**src/rtl/approx_compressor_42c_pkg.sv**
```systemverilog
// approx_compressor_42c_pkg
//   Shared constants for the 4:2 compressor row.
//   DEFAULT_LANES : column count used when the top is instantiated without
//                   an explicit LANES override (legal range 1..32).
package approx_compressor_42c_pkg;

  localparam int DEFAULT_LANES = 8;

endpackage

```
**src/rtl/approx_compressor_42c_cell.sv**
```systemverilog
// comp42_cell
//   Combinational exact 4:2 compressor for one column.
//   Five weight-1 inputs are reduced to one weight-1 bit and two weight-2 bits.
//   Ports:
//     x1..x4 : in  operand bits of this column
//     ci     : in  lateral carry from the previous column
//     sum    : out weight-1 result bit
//     carry  : out weight-2 result bit kept in this column's output
//     co     : out weight-2 lateral carry for the next column
module comp42_cell (
  input  logic x1,
  input  logic x2,
  input  logic x3,
  input  logic x4,
  input  logic ci,
  output logic sum,
  output logic carry,
  output logic co
);

  function automatic logic maj3(input logic a, input logic b, input logic c);
    return (a & b) | (a & c) | (b & c);
  endfunction

  logic s1;

  // First full adder sees only x1..x3, so co never depends on ci and the row
  // has no ripple path; the second full adder folds in x4 and the lateral ci.
  always_comb begin
    s1    = x1 ^ x2 ^ x3;
    co    = maj3(x1, x2, x3);
    sum   = s1 ^ x4 ^ ci;
    carry = maj3(s1, x4, ci);
  end

endmodule

```
**src/rtl/approx_compressor_42c.sv**
```systemverilog
// approx_compressor_42c
//   Registered row of LANES chained exact 4:2 compressors for partial-product
//   reduction. Each column's co feeds the next column's ci.
//   Ports:
//     clk       : in  rising-edge clock
//     rst       : in  synchronous active-high reset
//     in_valid  : in  qualifies x1..x4 and cin
//     x1..x4    : in  [LANES] operand bits, one per column
//     cin       : in  lateral carry into column 0
//     out_valid : out registered copy of in_valid
//     sum       : out [LANES] per-column sum bit, weight 2^k
//     carry     : out [LANES] per-column carry bit, weight 2^(k+1)
//     cout      : out lateral carry out of the last column, weight 2^LANES
module approx_compressor_42c
  import approx_compressor_42c_pkg::*;
#(
  parameter int LANES = DEFAULT_LANES
) (
  input  logic             clk,
  input  logic             rst,
  input  logic             in_valid,
  input  logic [LANES-1:0] x1,
  input  logic [LANES-1:0] x2,
  input  logic [LANES-1:0] x3,
  input  logic [LANES-1:0] x4,
  input  logic             cin,
  output logic             out_valid,
  output logic [LANES-1:0] sum,
  output logic [LANES-1:0] carry,
  output logic             cout
);

  // chain[k] is the lateral carry into column k; chain[LANES] leaves the row.
  logic [LANES:0]   chain;
  logic [LANES-1:0] sum_c;
  logic [LANES-1:0] carry_c;

  assign chain[0] = cin;

  for (genvar k = 0; k < LANES; k++) begin : g_lane
    comp42_cell u_cell (
      .x1    (x1[k]),
      .x2    (x2[k]),
      .x3    (x3[k]),
      .x4    (x4[k]),
      .ci    (chain[k]),
      .sum   (sum_c[k]),
      .carry (carry_c[k]),
      .co    (chain[k+1])
    );
  end

  logic [LANES-1:0] sum_q,   sum_d;
  logic [LANES-1:0] carry_q, carry_d;
  logic             cout_q,  cout_d;
  logic             out_valid_q, out_valid_d;

  // Results load only on a valid transfer and otherwise hold; the valid flag
  // simply follows in_valid each cycle.
  always_comb begin
    sum_d       = sum_q;
    carry_d     = carry_q;
    cout_d      = cout_q;
    out_valid_d = in_valid;
    if (in_valid) begin
      sum_d   = sum_c;
      carry_d = carry_c;
      cout_d  = chain[LANES];
    end
  end

  // Reset wins over in_valid, discarding any transfer presented with it.
  always_ff @(posedge clk) begin
    if (rst) begin
      sum_q       <= '0;
      carry_q     <= '0;
      cout_q      <= 1'b0;
      out_valid_q <= 1'b0;
    end else begin
      sum_q       <= sum_d;
      carry_q     <= carry_d;
      cout_q      <= cout_d;
      out_valid_q <= out_valid_d;
    end
  end

  assign sum       = sum_q;
  assign carry     = carry_q;
  assign cout      = cout_q;
  assign out_valid = out_valid_q;

endmodule

```
**config.mk**
```make
export PLATFORM = asap7
export DESIGN_NAME = approx_compressor_42c
export DESIGN_NICKNAME = d
export VERILOG_FILES = /design/src/rtl/approx_compressor_42c_pkg.sv /design/src/rtl/approx_compressor_42c_cell.sv /design/src/rtl/approx_compressor_42c.sv
export SDC_FILE = /design/constraint.sdc
export NUM_CORES = 1
export LEC_CHECK = 0
export ABC_CLOCK_PERIOD_IN_PS = 210
export BUFFER_PORTS_ARGS = -buffer_cell BUFx2_ASAP7_75t_R
export CELL_PAD_IN_SITES_DETAIL_PLACEMENT = 1
export CELL_PAD_IN_SITES_GLOBAL_PLACEMENT = 2
export CORE_MARGIN = 2
export CORE_UTILIZATION = 25
export CORNER = BC
export DETAILED_ROUTE_END_ITERATION = 6
export HOLD_SLACK_MARGIN = 2.0
export PLACE_DENSITY_LB_ADDON = 0.1
export SYNTH_ARGS = -nofsm -noshare
export SYNTH_HDL_FRONTEND = slang
export SYNTH_SLANG_ARGS = --single-unit
```
**constraint.sdc**
```tcl
# times in ps, capacitances in fF
create_clock -name clk -period 210 [get_ports clk]
set_clock_uncertainty 20 [all_clocks]
set_input_delay 42 -clock clk [delete_from_list [all_inputs] [get_ports clk]]
set_output_delay 42 -clock clk [all_outputs]
set_load 0.5 [all_outputs]
```
### After elaboration in Yosys (flattened, before gate mapping)

Index checks and enable logic that the tools add are counted.
W data, S select, Z words.

* bitwise operators: 112

Operators with widths (number)
* $and A1 B1 Y1: 48
* $or A1 B1 Y1: 32
* $xor A1 B1 Y1: 32

* register bits: 18
* input bits: 36
* output and inout bits: 18
* word-level logic and storage cells: 116

### Longest topological paths before layout

Gate-level depths: netlist of run 1.

* word-level depth: 6
* depth in mapped cells: 5
* gate-level depth less buffers: 5

### Modules after synthesis

A second synthesis of run 1 with hierarchy kept.

* cell total of the unflattened synthesis: 158
* area, all modules: 18.487 µm²

Modules (own cells, without submodules)
* approx_compressor_42c: times used 1, cells each 94, area each 11.722 µm², sequential area each 5.249 µm²
* comp42_cell: times used 8, cells each 8, area each 0.846 µm², sequential area each 0.000 µm²

### Least setup slack after synthesis of run 1

No wires, ideal clock.

* path kind: in2reg
* start point: input x2[7]
* end point: register sum_q[7] (netlist: sum[7])
* library setup time: 15.2 ps
* arrival time: 143.9 ps
* data required time: 174.8 ps
* path slack: 30.9 ps
* stages: 5
* buffers on the path: 0
* cells stage by stage: FAx1 INVx1 FAx1 NAND2x1 OA211x2

* longest elaborated chain between the ends: 4

RTL lines
* from (decl): line approx_compressor_42c.sv:23 `input logic [LANES-1:0] x2,`
* $xor A1 B1 Y1 (2 in series): line approx_compressor_42c_cell.sv:30 `s1 = x1 ^ x2 ^ x3;`
* $xor A1 B1 Y1 (2 in series): line approx_compressor_42c_cell.sv:32 `sum = s1 ^ x4 ^ ci;`
* to (signal assigned): line approx_compressor_42c.sv:80 `sum_q <= sum_d;`
* to (decl): line approx_compressor_42c.sv:53 `logic [LANES-1:0] sum_q, sum_d;`

No other way between the ends.
A chain may end at the register's enable or synchronous reset.

### Worst setup path after layout of run 1

Ends and elaborated chain as after synthesis.

==> insert_results.sql, run 1 <==
INSERT INTO impl_metrics (metric_group, metric, value, unit) VALUES
('outcome', 'status', 'completed', ''),
('final_layout', 'num-fill-cells', '360', ''),
('sta', 'timing_worst_slew_pin_value', '73.9', 'ps'),
('clock_network', 'cts_buf_count', '3', ''),
('min_path', 'worst_hold_path_type', 'in2reg', ''),
('synth', 'synthesis.area', '14.3', 'um2'),
('clock_network', 'cts_post_setup_buffers_inserted', '0', ''),
('critical_path', 'regToRegSetupSlack', '118', 'ps'),
('die', 'initial_standard_cell_utilization_of_the_core', '26.2', '%'),
('critical_path', 'critPathMostFrequentCell', 'FAx1', ''),
('critical_path', 'startpoint', 'x2[7]', ''),
('die', 'placementRows', '27', ''),
('clock_network', 'cts_repair_resize_count', '0', ''),
('critical_path', 'timing.setup.critical_path_class', 'in2reg', ''),
('critical_path', 'crit_buf_inv', '2', ''),
('die', 'top_level_ports', '54', ''),
('critical_path', 'timing.critical_path.from_type', 'input pin', ''),
('clock_network', 'clk_latency', '33', 'ps'),
('min_path', 'min_from', 'in_valid', ''),
('grt', 'global_route_total_usage_across_every_layer', '3.37', '%'),
('final_layout', 'antenna_cells', '0', ''),
('clock_network', 'cts.htree.levels', '1', ''),
('synth', 'synthesis.yosys.warnings', '1', ''),
('placed_design', 'dpl_cell_area', '19.2', 'um2'),
('drt', 'wl_m2', '118', 'um'),
('placed_design', 'numPortBuffers', '53', ''),
('final_layout', 'layout-area-overhead-vs-synth', '36.4', '%'),
('sta', 'max_freq', '6290', 'MHz'),
('sta', 'final_worst_path_period_share', '75.7', '%'),
('clock_network', 'holdBufCountCts', '0', ''),
('power_and_ir_drop', 'pwr_density_cell', '16700', 'mW/mm2'),
('synth', 'ys_seq_elements', '18', ''),
('placed_design', 'place.detailed.hpwl', '307', 'um'),
('critical_path', 'timing.critical_path.slowest_cell_delay', '35', 'ps'),
('drt', 'totalWireLength', '349', 'um'),
('clock_network', 'clock_edge_transition_at_the_registers_on_the_reported_setup_and_hold_paths', '23', 'ps'),
('drt', 'wl_m3', '146', 'um'),
('critical_path', 'worstPathCellList', 'BUFx2 > FAx1 > INVx1 > FAx1 > NAND2x1 > OA211x2', ''),
('critical_path', 'cp_top_family', 'adder cells', ''),
('final_layout', 'design_area', '19.4', 'um2'),
('drt', 'wire_length_on_m4', '51', 'um'),
('power_and_ir_drop', 'static-leakage-power', '11.0', 'nW'),
('synth', 'synth_cells', '108', ''),
('synth', 'sequential_to_total_area_share_from_yosys_stat', '36.8', '%'),
('synth', 'synthesis.area_per_instance', '0.132', 'um2'),
('sta', 'finalSetupViolations', '0', ''),
('critical_path', 'worstPathArrival', '165', 'ps'),
('die', 'die_y', '11.6', 'um'),
('critical_path', 'critical_path.reg2reg.startpoint', 'carry[7]', ''),
('placed_design', 'final_weighted_congestion_of_routability_driven_global_placement', '0.534', ''),
('sta', 'rsz0062_at_grt', 'no', ''),
('final_layout', 'finalNetCount', '215', ''),
('flow_run', 'timing.max_cap.violations', '0', ''),
('min_path', 'min_delay_path_depth', '2', ''),
('sta', 'final_period_minus_worst_setup_slack', '159', 'ps'),
('critical_path', 'cp_max_fo', '1', ''),
('drt', 'drt_first_pass_iters', '2', ''),
('drt', 'detailedRoute.firstIterationViolations', '14', ''),
('final_layout', 'sequential_cell_area', '5.25', 'um2'),
('final_layout', 'multi_input_area', '6.82', 'um2'),
('synth', 'syn_nets', '160', ''),
('clock_network', 'tritoncts', 'built', ''),
('grt', 'grt-ovfl-total', '0', ''),
('sta', 'maxSlewViolCount', '0', ''),
('drt', 'route.vias.total', '1016', ''),
('drt', 'wire_length_per_cell', '1.62', 'um'),
('min_path', 'hold_path_end', 'sum[6]', ''),
('sta', 'setup-tns-final', '0', 'ps'),
('drt', 'antenna_violating_nets_post_route', '0', ''),
('critical_path', 'critPathRequiredTime', '216', 'ps'),
('final_layout', 'layout.cells.non_filler', '215', '');
## where the power goes
part / switching [mW] / total, mW / leakage, nW / internal (mW)
sequential: 0.00344 / 0.148 / 2.88 / 0.144
clock: 0.0404 / 0.0600 / 0.130 / 0.0196
combinational: 0.0569 / 0.117 / 7.99 / 0.0601
total: 0.101 / 0.325 / 11.0 / 0.224
## worst reg2reg max path, stage delays in order (launching register included)
cell and delay, ps:
DFFHQNx1 37, INVx1 10, OA211x2 20
## how the worst max path moves through the flow
stage	end	slack, ps	depth (start not counted)
6_report	sum[7]	51	6
4_1_cts	carry[6]	51	2
5_1_grt	sum[7]	44	6
3_5_place_dp	sum[7]	9	6
2_1_floorplan	sum[7]	31	5
3_3_place_gp	sum[7]	10	6
## layout make-up
cell class / count / share of cell area, %
multi-input cells: 51 / 35.1
flip-flops and latches: 18 / 27.0
repair buffers: 55 / 21.1
well taps: 54 / 8.10
inverters: 34 / 7.65
clock buffers: 3 / 1.12
## flip-flops by register name (all words and copies together) (netlist names)
signal	cells
carry	8
sum	8
out_valid	1
cout	1
## cells in the final DEF (no fill, tap or decap), drive strengths merged
| master | count |
|---|---|
| DFFHQN | 18 |
| FA | 16 |
| OA211 | 17 |
| AND2 | 1 |
| NAND2 | 17 |
| INV | 34 |
| BUF | 58 |
## cell families (layout without fill, tap and decap cells)
logic type	count (synthesis)	count (layout)	share of synthesized area, %
buf+inv	39	92	15.3
simple gates	18	18	11.0
fa+ha+maj	16	16	22.9
flops	18	18	36.8
compound gates	17	17	13.9
## metal layers
layer / GRT usage [%] / up-vias / part of all wire (%)
M1: - / 393 / -
M4: 2.63 / 30 / 15
M2: 6.19 / 535 / 34
M5: 2.27 / 0 / 9.5
M7: 0 / - / 0
M6: 0 / 0 / 0
M3: 5.75 / 58 / 42
## synth_stat cells, drive strengths merged
master,instances,area share [%]
AND2,1,0.61
DFFHQN,18,37
INV,34,10
BUF,5,4.9
NAND2,17,10
FA,16,23
OA211,17,14
## per-stage QoR
stage / worst slack, ps / util, %
floorplan: 30.9 / -
global placement: 10.1 / 35.4
detailed placement: 9.15 / 35.4
CTS: 50.9 / 35.8
global route: 44.2 / 35.8
finish: 51.1 / 35.8
No activity file was read; power rests on OpenSTA's default activity.
==> run 2, diff against run 1 <==
ABC_CLOCK_PERIOD_IN_PS = 150   (was 210)
clock period = 150 ps   (was 210 ps; I/O delays follow)
==> insert_results.sql, run 2 (synthesized netlist as in run 1, its figures left out) <==
INSERT INTO impl_metrics (metric_group, metric, value, unit) VALUES
('outcome', 'status', 'completed', ''),
('drt', 'drt_first_pass_iters', '2', ''),
('critical_path', 'cp_max_fo', '1', ''),
('clock_network', 'tritoncts', 'built', ''),
('final_layout', 'layout-area-overhead-vs-synth', '38.8', '%'),
('clock_network', 'clock_edge_transition_at_the_registers_on_the_reported_setup_and_hold_paths', '22', 'ps'),
('die', 'placementRows', '27', ''),
('grt', 'first_global_vias', '1098', ''),
('critical_path', 'kind_of_capture_point_of_the_worst_setup_path', 'flip-flop', ''),
('final_layout', 'final_layout_size_suffix_gt1_share', '47.9', '%'),
('clock_network', 'clk_root_buffer_cell', 'BUFx2', ''),
('critical_path', 'critical_path.reg2reg.startpoint', 'sum[3]', ''),
('power_and_ir_drop', 'pwr_density_cell', '23200', 'mW/mm2'),
('sta', 'final_worst_path_period_share', '98.4', '%'),
('drt', 'drt-vias-per-instance', '4.80', ''),
('placed_design', 'numPortBuffers', '53', ''),
('sta', 'max_freq', '6780', 'MHz'),
('sta', 'final_period_minus_worst_setup_slack', '148', 'ps'),
('grt', 'top_usage_layer', 'M2', ''),
('critical_path', 'critical_path.slowest_cell', 'FAx1', ''),
('die', 'design.die.area', '133', 'um2'),
('drt', 'antenna_violating_nets_post_route', '0', ''),
('critical_path', 'timing.critical_path.slowest_cell_delay', '34', 'ps'),
('sta', 'finalSetupViolations', '0', ''),
('power_and_ir_drop', 'report.power.total', '459', 'uW'),
('flow_run', 'timing.max_cap.violations', '0', ''),
('die', 'core', '54.3', 'um2'),
('drt', 'drc', '0', ''),
('final_layout', 'layout_commonest_cell', 'BUFx2', ''),
('final_layout', 'layout_utilization', '36.4', '%'),
('clock_network', 'clockBufferDepth', '2', ''),
('final_layout', 'finalNetCount', '217', ''),
('drt', 'totalWireLength', '344', 'um'),
('die', 'top_level_ports', '54', ''),
('power_and_ir_drop', 'static-leakage-power', '11.4', 'nW'),
('critical_path', 'crit-reg2reg-capture', 'sum[3]', ''),
('power_and_ir_drop', 'ir_drop', '2.93', 'mV'),
('critical_path', 'worstPathCellList', 'BUFx3 > FAx1 > INVx1 > FAx1 > NAND2x1 > OA211x2', ''),
('critical_path', 'timing.setup.critical_path_class', 'in2reg', ''),
('die', 'floorplan.die.width', '11.6', 'um'),
('placed_design', 'place.detailed.hpwl', '297', 'um'),
('drt', 'route.vias.total', '1041', ''),
('grt', 'global_route_total_usage_across_every_layer', '3.26', '%'),
('sta', 'slew_headroom', '89.3', '%'),
('grt', 'grt_pass1_wl', '550', 'um'),
('grt', 'm2_usage', '6.23', '%'),
('clock_network', 'clock_sink_count', '18', ''),
('clock_network', 'clk_latency', '33', 'ps'),
('die', 'die_y', '11.6', 'um'),
('min_path', 'worst_hold_path_type', 'in2reg', ''),
('grt', 'grt_util_m3', '5.11', '%'),
('critical_path', 'startpoint', 'x2[7]', ''),
('sta', 'maxSlewViolCount', '0', ''),
('critical_path', 'regToRegSetupSlack', '47', 'ps'),
('critical_path', 'critPathRequiredTime', '156', 'ps'),
('drt', 'detailedRoute.firstIterationViolations', '32', ''),
('drt', 'wire_length_per_cell', '1.59', 'um'),
('grt', 'grt_use_m4', '2.42', '%'),
('clock_network', 'cts_buf_count', '3', ''),
('critical_path', 'worstPathArrival', '154', 'ps'),
('critical_path', 'worstRegToRegCells', '3', ''),
('critical_path', 'critPathMostFrequentCell', 'FAx1', ''),
('die', 'initial_standard_cell_utilization_of_the_core', '26.2', '%'),
('final_layout', 'antenna_cells', '0', ''),
('placed_design', 'final_weighted_congestion_of_routability_driven_global_placement', '0.530', ''),
('sta', 'report.final.hold_viol_count', '0', ''),
('final_layout', 'mostFrequentLayoutCells', '49 x BUFx2, 34 x INVx1, 18 x DFFHQNx1, 17 x NAND2x1, 17 x OA211x2', ''),
('critical_path', 'timing.critical_path.from_type', 'input pin', ''),
('sta', 'timing_worst_slew_pin_value', '34.3', 'ps'),
('critical_path', 'critPathCapture', 'sum[7]', ''),
('grt', 'grt_start_max_net_pins', '24', ''),
('clock_network', 'holdBufCountCts', '0', ''),
('grt', 'grt-ovfl-total', '0', ''),
('sta', 'rsz0062_at_grt', 'yes', ''),
('clock_network', 'cts.htree.levels', '1', '');
run 2: changes by cell type in the layout (fill, tap and decap cells not counted), sizes merged:
cell  delta
BUF      +2
run 2: report_power, final:
group	switching [mW]	internal, mW
Clock	0.0566	0.0274
Combinational	0.0800	0.0881
Sequential	0.00482	0.202
Total	0.141	0.318
run 2: worst max-delay path, delay by kind of cell:
family | cells | cell delay (ps)
AND/OR/NAND/NOR | 1 | 13
buffers and inverters | 2 | 25
AO/OA/AOI/OAI | 1 | 20
adder cells (fa/ha/maj) | 2 | 64
run 2: how the worst min path moves through the flow:
stage | start | endpoint | slack (ps) | depth (start not counted)
floorplan | carry[7] | carry[7] | 30 | 2
global placement | carry[1] | carry[1] | 31 | 2
detailed placement | carry[2] | carry[2] | 31 | 2
CTS | in_valid | out_valid | 13 | 3
global route | in_valid | out_valid | 14 | 3
finish | rst | out_valid | 16 | 4
run 2: through the flow:
step | setup TNS, ps | instances | hold WS, ps | area [um2] | worst slack [ps]
after floorplan | -120 | 108 | 30.4 | 14.3 | -17.1
after CTS | 0 | 216 | 13.3 | 19.5 | 2.97
final | 0 | 217 | 16.5 | 19.8 | 2.42
after global routing | -1.33 | 217 | 14.2 | 19.8 | -1.10
after global placement | -420 | 213 | 31.1 | 19.3 | -38.2
after detailed placement | -429 | 213 | 31.1 | 19.3 | -38.8
run 2: area by class of cell:
cell class	count	area, um2
well taps	54	1.57
inverters	34	1.49
multi-input cells	51	6.82
fillers	357	34.5
repair buffers	57	4.43
clock buffers	3	0.219
flip-flops and latches	18	5.25
run 2: what timing repair did:
action                     CTS  global route
setup endpoints to repair    0             5
setup buffers                0             1
resized for setup            0             9
run 2: per-layer routing:
| metal | part of all wire (%) | wire [um] |
|---|---|---|
| M2 | 35 | 122 |
| M3 | 40 | 136 |
| M4 | 14 | 48 |
| M5 | 11 | 37 |
| M6 | 0 | 0 |
| M7 | 0 | 0 |
==> run 3, diff against run 2 <==
SYNTH_HIERARCHICAL = 1   (was not set)
SYNTH_MINIMUM_KEEP_SIZE = 0   (was not set)
==> insert_results.sql, run 3 <==
INSERT INTO impl_metrics (metric_group, metric, value, unit) VALUES
('synth', 'synthesis.area_per_instance', '0.117', 'um2'),
('clock_network', 'clock_sink_count', '18', ''),
('final_layout', 'finalNetCount', '283', ''),
('synth', 'syn_nets', '210', ''),
('clock_network', 'cts.htree.levels', '1', ''),
('min_path', 'min_delay_path_depth', '3', ''),
('power_and_ir_drop', 'static-leakage-power', '21.8', 'nW'),
('final_layout', 'sequential_cell_area', '5.25', 'um2'),
('drt', 'totalWireLength', '409', 'um'),
('drt', 'antenna_violating_nets_post_route', '0', ''),
('sta', 'maxSlewViolCount', '0', ''),
('synth', 'synthesis.area', '18.5', 'um2'),
('grt', 'grt_pass1_wl', '701', 'um'),
('power_and_ir_drop', 'report.power.total', '606', 'uW'),
('sta', 'max_freq', '6430', 'MHz'),
('synth', 'synth_cell_type_count', '11', ''),
('clock_network', 'clockBufferDepth', '2', ''),
('sta', 'finalSetupViolations', '7', ''),
('outcome', 'violations', 'setup timing', ''),
('synth', 'synth_top_cells_by_count', '48 x INVx3, 19 x INVx1, 18 x DFFHQNx1', ''),
('clock_network', 'clk_latency', '33', 'ps'),
('critical_path', 'worstPathArrival', '162', 'ps'),
('critical_path', 'regToRegSetupSlack', '44', 'ps'),
('flow_run', 'timing.max_cap.violations', '0', ''),
('synth', 'area_share_of_the_leading_cell_type_in_the_synthesized_netlist', '28.4', '%'),
('critical_path', 'critPathRequiredTime', '156', 'ps'),
('synth', 'post-synth-top-area-cell', 'DFFHQNx1', ''),
('sta', 'final_period_minus_worst_setup_slack', '155', 'ps'),
('die', 'design.die.area', '159', 'um2'),
('final_layout', 'layout_utilization', '42.1', '%'),
('placed_design', 'numPortBuffers', '53', ''),
('die', 'floorplan.die.width', '12.6', 'um'),
('drt', 'detailedRoute.firstIterationViolations', '15', ''),
('synth', 'postSynth.asyncResetShare', '0', '%'),
('final_layout', 'multi_input_area', '8.12', 'um2'),
('synth', 'synthesis.yosys.warnings', '40', ''),
('sta', 'report.final.hold_viol_count', '0', ''),
('outcome', 'status', 'finished with violations', ''),
('drt', 'drt-vias-per-instance', '4.32', ''),
('grt', 'grt-ovfl-total', '0', ''),
('die', 'core', '71.4', 'um2'),
('clock_network', 'clock_edge_transition_at_the_registers_on_the_reported_setup_and_hold_paths', '24', 'ps'),
('clock_network', 'tritoncts', 'built', ''),
('critical_path', 'kind_of_capture_point_of_the_worst_setup_path', 'flip-flop', ''),
('final_layout', 'layout-area-overhead-vs-synth', '62.6', '%'),
('synth', 'synth_cells', '158', ''),
('clock_network', 'clk_root_buffer_cell', 'BUFx2', ''),
('final_layout', 'num-fill-cells', '463', ''),
('power_and_ir_drop', 'ir_drop', '4.11', 'mV'),
('die', 'initial_standard_cell_utilization_of_the_core', '25.9', '%'),
('clock_network', 'cts_buf_count', '3', ''),
('sta', 'final_worst_path_period_share', '104', '%'),
('sta', 'rsz0062_at_grt', 'yes', ''),
('grt', 'global_route_total_usage_across_every_layer', '3.42', '%'),
('drt', 'route.vias.total', '1261', ''),
('die', 'die_y', '12.6', 'um'),
('drt', 'wire_length_per_cell', '1.40', 'um'),
('min_path', 'worst_hold_path_type', 'in2reg', ''),
('synth', 'sequential_to_total_area_share_from_yosys_stat', '28.4', '%'),
('die', 'top_level_ports', '54', ''),
('placed_design', 'dpl.cell_count', '272', ''),
('grt', 'first_global_vias', '1388', ''),
('synth', 'ys_seq_elements', '18', ''),
('final_layout', 'layout.cells.non_filler', '292', ''),
('sta', 'fin_worst_hold_slack', '11.7', 'ps'),
('placed_design', 'pre_cts_setup_slack', '-56.2', 'ps'),
('synth', 'yosys_most_used_dff', 'DFFHQNx1', ''),
('critical_path', 'timing.critical_path.from_type', 'input pin', ''),
('final_layout', 'antenna_cells', '0', ''),
('final_layout', 'layout_commonest_cell', 'BUFx3', ''),
('final_layout', 'final_layout_size_suffix_gt1_share', '69.6', '%'),
('critical_path', 'worstRegToRegCells', '3', ''),
('drt', 'drc', '0', ''),
('grt', 'grt_start_max_net_pins', '20', ''),
('critical_path', 'timing.setup.critical_path_class', 'in2reg', ''),
('synth', 'synth.most_common_cell', 'INVx3', ''),
('critical_path', 'cp_max_fo', '1', ''),
('power_and_ir_drop', 'pwr_density_cell', '20100', 'mW/mm2'),
('synth', 'yosys-top-cells-area', 'DFFHQNx1 28%, INVx3 19%, FAx1 18%', ''),
('sta', 'slew_headroom', '84.4', '%'),
('drt', 'drt_first_pass_iters', '3', ''),
('die', 'placementRows', '31', ''),
('final_layout', 'mostFrequentLayoutCells', '32 x BUFx3, 24 x INVx3, 19 x INVx1, 18 x DFFHQNx1, 18 x BUFx2', ''),
('sta', 'timing_worst_slew_pin_value', '49.9', 'ps'),
('placed_design', 'final_weighted_congestion_of_routability_driven_global_placement', '0.502', ''),
('sta', 'timing.final.ws_setup', '-5.43', 'ps'),
('placed_design', 'place.detailed.hpwl', '356', 'um');
run 3: where the power goes:
| part | total (mW) | leakage (nW) | switching, mW | internal, mW |
|---|---|---|---|---|
| sequential | 0.215 | 2.91 | 0.00975 | 0.205 |
| combinational | 0.288 | 18.7 | 0.114 | 0.174 |
| clock | 0.103 | 0.217 | 0.0594 | 0.0432 |
run 3: per-layer routing:
metal,vias up,track usage [%],routed length (um)
M6,0,0,0
M3,58,6.55,193
M7,-,0,0
M1,530,-,-
M5,0,1.83,37
M4,31,2.04,38
M2,642,6.40,140
run 3: final timing paths:
kind | from | to
worst max-delay path | x2[2] | sum[2]
worst min-delay path | in_valid | out_valid
worst max register to register | sum[7] | sum[7]
worst min register to register | carry[4] | carry[4]
run 3: layout make-up:
cell class                 count  area share [%]
multi-input combinational     68            27.0
timing repair buffer          73            30.9
clock buffer                   4            1.12
sequential                    18            17.5
tap                           62            6.01
inverter                      67            17.5
run 3: critical path: stages:
cell     delay [ps]
BUFx12f          11
INVx8             4
FAx1             44
INVx3            11
FAx1             28
AND2x2           18
OA21x2           14
run 3: cells by family after synthesis:
family,synth area share (%)
flip-flops,28.4
AND/OR/NAND/NOR,16.9
AO/OA/AOI/OAI,9.38
adder cells (fa/ha/maj),17.7
buffers and inverters,27.7
run 3: timing repair:
action                     CTS  global route
hold buffers                 0             0
pin swaps                   23            14
setup buffers               11             5
setup endpoints to repair   21            25
resized for setup           83            17
run 3: stage by stage:
stage	setup TNS (ps)	area (um2)
floorplan	-306	19.4
global placement	-708	24.8
detailed placement	-733	24.8
CTS	-22.9	29.2
global route	-66.2	30.1
finish	-22.1	30.1
